## config.mk

```make
export PLATFORM = ihp-sg13g2
export DESIGN_NAME = ctrl_encoder
export DESIGN_NICKNAME = d
export VERILOG_FILES = /design/src/rtl/ctrl_encoder.sv
export SDC_FILE = /design/constraint.sdc
export NUM_CORES = 1
export LEC_CHECK = 0
export BUFFER_PORTS_ARGS = -buffer_cell sg13g2_buf_2
export CORE_MARGIN = 20
export CORE_UTILIZATION = 54
export CTS_CLUSTER_SIZE = 4
export DETAILED_ROUTE_END_ITERATION = 8
export HOLD_SLACK_MARGIN = 0.06
export PLACE_DENSITY = 0.79
export SLEW_MARGIN = 20
export SYNTH_ARGS = -nofsm -noshare
export SYNTH_HDL_FRONTEND = slang
export SYNTH_SLANG_ARGS = --single-unit
export TNS_END_PERCENT = 1
```

## constraint.sdc

```tcl
create_clock -name clock -period 1.5 [get_ports clock]
set_input_delay 0.45 -clock clock [delete_from_list [all_inputs] [get_ports clock]]
set_output_delay 0.45 -clock clock [all_outputs]
set_load 0.01 [all_outputs]
```

## src/rtl/ctrl_encoder.sv

```systemverilog
// Re-encodes a datapath control bundle back to its MIPS opcode and queues
// the tagged result in a small FIFO for valid/ready readout.
module ctrl_encoder #(
  parameter int unsigned DEPTH = 8,
  parameter int unsigned SEQ_W = 8
) (
  input  logic                     clock,
  input  logic                     reset,
  input  logic                     clr,
  input  logic                     in_valid,
  output logic                     in_ready,
  input  logic [2:0]               ALUOp,
  input  logic [1:0]               RegDst,
  input  logic [1:0]               ALUSrc,
  input  logic                     MemToReg,
  input  logic                     MemWrite,
  input  logic                     MemRead,
  input  logic                     RegWrite,
  input  logic                     Jal,
  input  logic                     Jump,
  input  logic                     BranchNe,
  input  logic                     Branch,
  output logic                     out_valid,
  input  logic                     out_ready,
  output logic [5:0]               out_opcode,
  output logic                     out_illegal,
  output logic                     out_ambig,
  output logic [SEQ_W-1:0]         out_seq,
  output logic [$clog2(DEPTH):0]   count,
  output logic                     overflow,
  output logic [7:0]               drop_cnt
);

  localparam int unsigned AW = $clog2(DEPTH);
  localparam int unsigned CW = AW + 1;
  localparam int unsigned EW = 6 + 2 + SEQ_W;

  logic [5:0]       enc_op;
  logic             enc_ill;
  logic             enc_amb;
  logic             no_mem;
  logic [EW-1:0]    mem [DEPTH];
  logic [AW-1:0]    wr_ptr;
  logic [AW-1:0]    rd_ptr;
  logic [SEQ_W-1:0] seq;
  logic             push;
  logic             pop;
  logic [CW-1:0]    count_nxt;

  assign no_mem = !MemRead && !MemWrite;

  // Priority-ordered match of the bundle against each decoder encoding.
  always_comb begin
    enc_op  = 6'h3F;
    enc_ill = 1'b1;
    enc_amb = 1'b0;
    if (Jump && Jal && RegWrite && RegDst == 2'b10) begin
      enc_op = 6'd3;  enc_ill = 1'b0;
    end else if (Jump && !Jal && !RegWrite && !MemWrite) begin
      enc_op = 6'd2;  enc_ill = 1'b0;
    end else if (!Jump && !Jal) begin
      if (Branch && !BranchNe && ALUOp == 3'b001 && !RegWrite && !MemWrite) begin
        enc_op = 6'd4;  enc_ill = 1'b0;
      end else if (BranchNe && !Branch && ALUOp == 3'b001 && !RegWrite && !MemWrite) begin
        enc_op = 6'd5;  enc_ill = 1'b0;
      end else if (MemWrite && !MemRead && !RegWrite && ALUOp == 3'b000 && ALUSrc == 2'b01) begin
        enc_op = 6'd43; enc_ill = 1'b0;
      end else if (MemRead && MemToReg && RegWrite && !MemWrite && ALUOp == 3'b000 &&
                   ALUSrc == 2'b01 && RegDst == 2'b00) begin
        enc_op = 6'd35; enc_ill = 1'b0;
      end else if (RegWrite && RegDst == 2'b01 && ALUOp == 3'b110 && ALUSrc == 2'b00 &&
                   !MemToReg && no_mem) begin
        enc_op = 6'd0;  enc_ill = 1'b0;
      end else if (RegWrite && RegDst == 2'b00 && !MemToReg && no_mem && !Branch && !BranchNe) begin
        // slti and sltiu drive identical bundles; report slti and flag it
        case ({ALUOp, ALUSrc})
          5'b000_01: begin enc_op = 6'd8;  enc_ill = 1'b0; end
          5'b101_01: begin enc_op = 6'd10; enc_ill = 1'b0; enc_amb = 1'b1; end
          5'b010_10: begin enc_op = 6'd12; enc_ill = 1'b0; end
          5'b011_10: begin enc_op = 6'd13; enc_ill = 1'b0; end
          5'b100_10: begin enc_op = 6'd14; enc_ill = 1'b0; end
          5'b000_11: begin enc_op = 6'd15; enc_ill = 1'b0; end
          default: ;
        endcase
      end
    end
  end

  assign push      = in_valid && in_ready;
  assign pop       = out_valid && out_ready;
  assign count_nxt = count + CW'(push) - CW'(pop);

  // Handshake flags are registered from next occupancy, so in_ready never
  // depends combinationally on out_ready.
  always_ff @(posedge clock) begin
    if (!reset || clr) begin
      wr_ptr    <= '0;
      rd_ptr    <= '0;
      count     <= '0;
      seq       <= '0;
      overflow  <= 1'b0;
      drop_cnt  <= '0;
      in_ready  <= 1'b1;
      out_valid <= 1'b0;
    end else begin
      if (push) begin
        wr_ptr <= wr_ptr + AW'(1);
        seq    <= seq + SEQ_W'(1);
      end
      if (pop) begin
        rd_ptr <= rd_ptr + AW'(1);
      end
      if (in_valid && !in_ready) begin
        overflow <= 1'b1;
        if (drop_cnt != 8'hFF) begin
          drop_cnt <= drop_cnt + 8'd1;
        end
      end
      count     <= count_nxt;
      in_ready  <= count_nxt != CW'(DEPTH);
      out_valid <= count_nxt != '0;
    end
  end

  always_ff @(posedge clock) begin
    if (reset && !clr && push) begin
      mem[wr_ptr] <= {enc_op, enc_ill, enc_amb, seq};
    end
  end

  assign {out_opcode, out_illegal, out_ambig, out_seq} = mem[rd_ptr];

endmodule

```

==> results of run 1 <==
-- critical path: stages, from the launching register on --
cell,delay [ns]
dfrbpq_2,0.20
buf_16,0.09
buf_1,0.09
mux4_1,0.24
mux2_1,0.15
buf_2,0.10
-- routing by layer --
layer / vias up / wire [um] / part of all wire (%) / GRT usage [%]
Metal1: 2827 / - / - / -
Metal2: 2440 / 14000 / 57 / 21.7
Metal3: 108 / 9780 / 40 / 12.5
Metal4: 4 / 586 / 2.4 / 0.0782
Metal5: - / 27 / 0.11 / 0
-- cells by family (layout without fill, tap and decap cells) --
| group | count (synthesis) | after routing | share of synthesized area (%) |
|---|---|---|---|
| buf+inv | 89 | 217 | 5.91 |
| simple gates | 193 | 193 | 12.3 |
| mux | 118 | 118 | 19.8 |
| flops | 152 | 152 | 53.7 |
| xor+xnor | 25 | 25 | 2.62 |
| other cells | 1 | 152 | 0.0523 |
| compound gates | 72 | 72 | 5.63 |
-- cell usage after synthesis (all sizes together), types with 6 or more instances --
cell / n / area, um^2
inv: 22 / 120
o21ai: 22 / 200
a22oi: 19 / 206
nand3: 12 / 109
a21oi: 8 / 78.0
and2: 20 / 181
xnor2: 11 / 160
mux4: 30 / 1140
dfrbpq: 152 / 7450
mux2: 88 / 1600
nand4: 8 / 87.1
nor2b: 10 / 94.3
nor2: 49 / 356
buf: 67 / 700
nand3b: 6 / 76.2
xor2: 14 / 203
a21o: 20 / 254
nor4: 6 / 65.3
nand2: 32 / 232
nand2b: 15 / 136
nor3: 23 / 216
-- layout make-up --
| class | count | area, um^2 |
|---|---|---|
| clock buffer | 49 | 1500 |
| clock inverter | 8 | 43.5 |
| fill | 1045 | 7470 |
| inverter | 22 | 120 |
| multi-input combinational | 408 | 5590 |
| sequential | 152 | 7450 |
| tie | 152 | 1100 |
| timing repair buffer | 138 | 1490 |
-- power breakdown --
group	total, mW	switching, mW	internal [mW]
Combinational	0.374	0.201	0.173
Clock	4.56	1.38	3.17
Sequential	5.57	0.0356	5.54
Total	10.5	1.62	8.88
-- worst paths after layout --
path | from | slack [ns] | cells after the start | to
worst min-delay path | mem[3][13] | 0.28 | 2 | mem[3][13]
worst min register to register | mem[3][13] | 0.28 | 2 | mem[3][13]
worst max register to register | in_ready | 0.26 | 7 | mem[1][14]
worst max-delay path | flop | -0.18 | 5 | out_seq[3]
-- state kept, by name (all words and copies together), names as in the netlist, named ones only --
signal	cells
mem	120
drop_cnt	8
seq	8
count	4
rd_ptr	3
wr_ptr	3
in_ready	1
out_valid	1
overflow	1
-- stage by stage --
step	total power, mW	cells
6_report	10.5	929
5_1_grt	10.8	929
4_1_cts	10.5	927
3_5_place_dp	5.98	870
3_3_place_gp	5.95	870
2_1_floorplan	5.86	801
-- timing repair --
action,in CTS,in global routing
setup buffers,0,2
gates resized for setup,10,2
pin swaps,0,0
setup endpoints to repair,16,16
==> impl_metrics.yaml, run 1 <==
cts:
  clock_path_buffers: 3
  htree_num_levels: 5
  clk_pin_slew_ns: 0.03
  clock_latency_ns: 0.37
  cts_hold_buf: 0
  root_buffer: "buf_8"
  cts_tree: "done"
  cts.sinks: 152
  cts_buffers: 49
finish:
  layout_commonest_cell: "tiehi"
  fin_area_um2: 17300
  antennaDiodeCount: 0
  layout_common_cells: "tiehi (152), dfrbpq_1 (149), mux2_1 (88), buf_2 (63), nor2_1 (49)"
  fin_nets: 943
  final_util_pct: 69.9
  drive_gt1_share_pct: 16.1
  area_growth_pct: 24.8
timing:
  setup_viol: 16
  holdWs_ns: 0.282
  layout_setup_ws_ns: -0.185
  drv_slew: 0
  fin_worst_skew_ns: 0.00837
  drv_fanout: 1
  slew_headroom_pct: 83.1
  rsz0062_at_grt: "true"
  tightest_slew_ns: 0.423
  min_period_over_period_pct: 112
  fin_setup_tns_ns: -2.36
  hold_violations: 0
  fmax_ghz: 0.594
  period_needed_ns: 1.68
floorplanning:
  pin_count: 51
  start_util_pct: 56.0
  die_w_um: 200
  tapCellCount: 0
  die-area_um2: 40100
  die_h_um: 200
  rows: 41
  design.core.area_um2: 24800
setup_path:
  path_class: "flop to primary output"
  arrival_ns: 1.23
  cp_max_fo: 7
  cp-start-kind: "flop"
  crit_path_end_kind: "primary output"
  cp.required_ns: 1.05
yosys:
  ys_ff_latch: 152
  synth.distinct_cells: 36
  synth-seq-area-share_pct: 53.7
  yosysWarnings: 1
  synth_top_flop_cell: "dfrbpq_1"
  syn_area_um2: 13900
  netlist_instances: 650
  synth.avg_cell_area_um2: 21.3
place:
  dpl_cell_area_um2: 15600
  place.gp.congestion: 0.472
  port_buffers: 50
  place_ws_ns: -0.109
  place_hpwl_mm: 17.8
detailed_routing:
  via_per_inst: 5.79
  dr.pass1.iters: 4
  drtIter0Drc: 190
  wl_per_cell_um: 26.2
  drc: 0
  num_vias: 5379
  routed_wl_mm: 24.4
  antenna_left: 0
global_route:
  antenna_found_initial: 0
  grt_pass1_vias: 5761
  globalRouteTotalUtil_pct: 8.32
  grt_pass1_wl_mm: 38.5
  grt_max_degree: 17
  grt_overflow_total: 0
power_and_ir_drop:
  power_density_nw_per_um2: 607
  vdd_drop_max_mv: 9.51
  p_leak_nw: 606
status:
  run_status: "finished, violations left"
  failed_checks: "fanout limit, setup timing"
job:
  drv_cap: 0
min_path:
  hp-class: "flop to flop"
No activity file was read; power rests on OpenSTA's default activity.
==> run 2: changes to the inputs <==
--- a/config.mk
+++ b/config.mk
@@ -7,11 +7,11 @@
 export LEC_CHECK = 0
 export BUFFER_PORTS_ARGS = -buffer_cell sg13g2_buf_2
 export CORE_MARGIN = 20
-export CORE_UTILIZATION = 54
+export CORE_UTILIZATION = 60
 export CTS_CLUSTER_SIZE = 4
 export DETAILED_ROUTE_END_ITERATION = 8
 export HOLD_SLACK_MARGIN = 0.06
-export PLACE_DENSITY = 0.79
+export PLACE_DENSITY = 0.83
 export SLEW_MARGIN = 20
 export SYNTH_ARGS = -nofsm -noshare
 export SYNTH_HDL_FRONTEND = slang
==> constraint.sdc (replaced) <==
create_clock -name clock -period 1.8 [get_ports clock]
set_input_delay 0.54 -clock clock [delete_from_list [all_inputs] [get_ports clock]]
set_output_delay 0.54 -clock clock [all_outputs]
set_load 0.01 [all_outputs]
==> run 2 against run 1 <==
Compared with the run above:
- the run ends with fanout limit unresolved
- combinational power down 18%
- clock power decreased by 16%
- final cell count is 1.7% lower
- clock skew up 0.0058 ns
- worst setup slack gained 0.21 ns
- non-clock buffer count is 16 lower
- register-to-register slack better by 0.19 ns
- critical path depth did not move
- flip-flop and latch count is the same
- sequential share of layout area rose by 0.77 points
- clock-buffer cell count stayed put
- cell area decreased by 1.8%
- largest cell class unchanged
==> impl_metrics.yaml, run 2 (synthesized netlist as in run 1, its figures left out) <==
status:
  failed_checks: "fanout limit"
  run_status: "finished, violations left"
finish:
  largestRegisters: "mem x120, drop_cnt x8, seq x8"
  largest_reg_flops: 120
  drive_gt1_share_pct: 13.9
  multi_input_area_um2: 5590
  fin_nets: 927
  layout_commonest_cell: "tiehi"
  antennaDiodeCount: 0
  instances_no_fill: 913
  area_growth_pct: 22.6
  final_util_pct: 76.0
  fillCellCount: 832
  layout_common_cells: "tiehi (152), dfrbpq_1 (150), mux2_1 (88), buf_2 (62), buf_1 (51)"
  largest_register: "mem"
  final-seq-area_um2: 7450
timing:
  fmax_ghz: 0.564
  setup_viol: 0
  drv_slew: 0
  layout_setup_ws_ns: 0.0275
  tightest_slew_ns: 0.448
  holdWs_ns: 0.287
  period_needed_ns: 1.77
  min_period_over_period_pct: 98.5
  slew_headroom_pct: 82.1
  fin_worst_skew_ns: 0.0142
  rsz0062_at_grt: "true"
  hold_violations: 0
  drv_fanout: 1
floorplanning:
  rows: 39
  die-area_um2: 36900
  tapCellCount: 0
  die_w_um: 192
  pin_count: 51
  start_util_pct: 62.0
  die_h_um: 192
  design.core.area_um2: 22400
place:
  place.gp.congestion: 0.467
  place_hpwl_mm: 16.9
  place_ws_ns: -0.0184
  port_buffers: 50
  place_inst: 854
setup_path:
  cp_max_fo: 4
  arrival_ns: 1.23
  cp.required_ns: 1.26
  r2r_cells: 7
  cp-start-kind: "flop"
  path_class: "flop to primary output"
  crit_path_end_kind: "primary output"
detailed_routing:
  dr.pass1.iters: 4
  num_vias: 5398
  via_per_inst: 5.91
  wl_per_cell_um: 26.3
  drc: 0
  routed_wl_mm: 24.0
  drtIter0Drc: 278
  antenna_left: 0
min_path:
  hp-class: "flop to flop"
  worstHoldPathCells: 2
global_route:
  grt_pass1_vias: 5664
  grt_max_degree: 17
  grt_overflow_total: 0
  antenna_found_initial: 0
  globalRouteTotalUtil_pct: 8.98
  grt_pass1_wl_mm: 38.1
cts:
  cts.sinks: 152
  root_buffer: "buf_8"
  cts_buffers: 49
  clk_pin_slew_ns: 0.03
  htree_num_levels: 5
  clock_path_buffers: 3
  cts_tree: "done"
  clock_latency_ns: 0.38
  cts_hold_buf: 0
power_and_ir_drop:
  power_density_nw_per_um2: 515
  p_leak_nw: 472
  vdd_drop_max_mv: 7.99
job:
  drv_cap: 0
-- run 2: metal layers --
metal / GRT usage (%) / wire length [um] / vias to the layer above
Metal4: 0.171 / 765 / 2
Metal1: - / - / 2804
Metal2: 24.8 / 14100 / 2447
Metal3: 12.4 / 9160 / 145
Metal5: 0 / 7 / -
-- run 2: timing repair --
item	CTS	global route
endpoints found under the setup margin	16	16
gates resized for setup	18	5
setup buffers	0	2
-- run 2: worst max-delay path: stages (launching register included) --
cell and delay, ns:
dfrbpq_2 0.19, buf_8 0.10, buf_8 0.09, mux4_1 0.25, mux2_1 0.14, buf_2 0.09
-- run 2: worst paths after layout --
path	endpoint	slack (ns)	start
max	out_opcode[3]	0.03	flop
min	mem[7][8]	0.29	mem[7][8]
max reg2reg	mem[7][10]	0.45	in_ready
min reg2reg	mem[7][8]	0.29	mem[7][8]
-- run 2: report_power, final --
part	internal (mW)	switching, mW
sequential	4.61	0.0278
combinational	0.137	0.170
clock	2.65	1.16
total	7.40	1.36
-- run 2: area by class of cell --
| class | instances | area share [%] |
|---|---|---|
| tie cells | 152 | 6.49 |
| inverters | 22 | 0.705 |
| repair buffers | 122 | 6.96 |
| flip-flops and latches | 152 | 43.8 |
| clock buffers | 49 | 8.85 |
| multi-input cells | 408 | 32.9 |
| clock inverters | 8 | 0.256 |
-- run 2: stage by stage --
step           total power, mW  cell area, um^2  TNS [ns]
3_3_place_gp              4.95            15300         0
3_5_place_dp              4.97            15300    -0.112
4_1_cts                   8.76            16900    -0.230
2_1_floorplan             4.89            15000         0
6_report                  8.76            17000         0
5_1_grt                   8.97            17000    -0.634
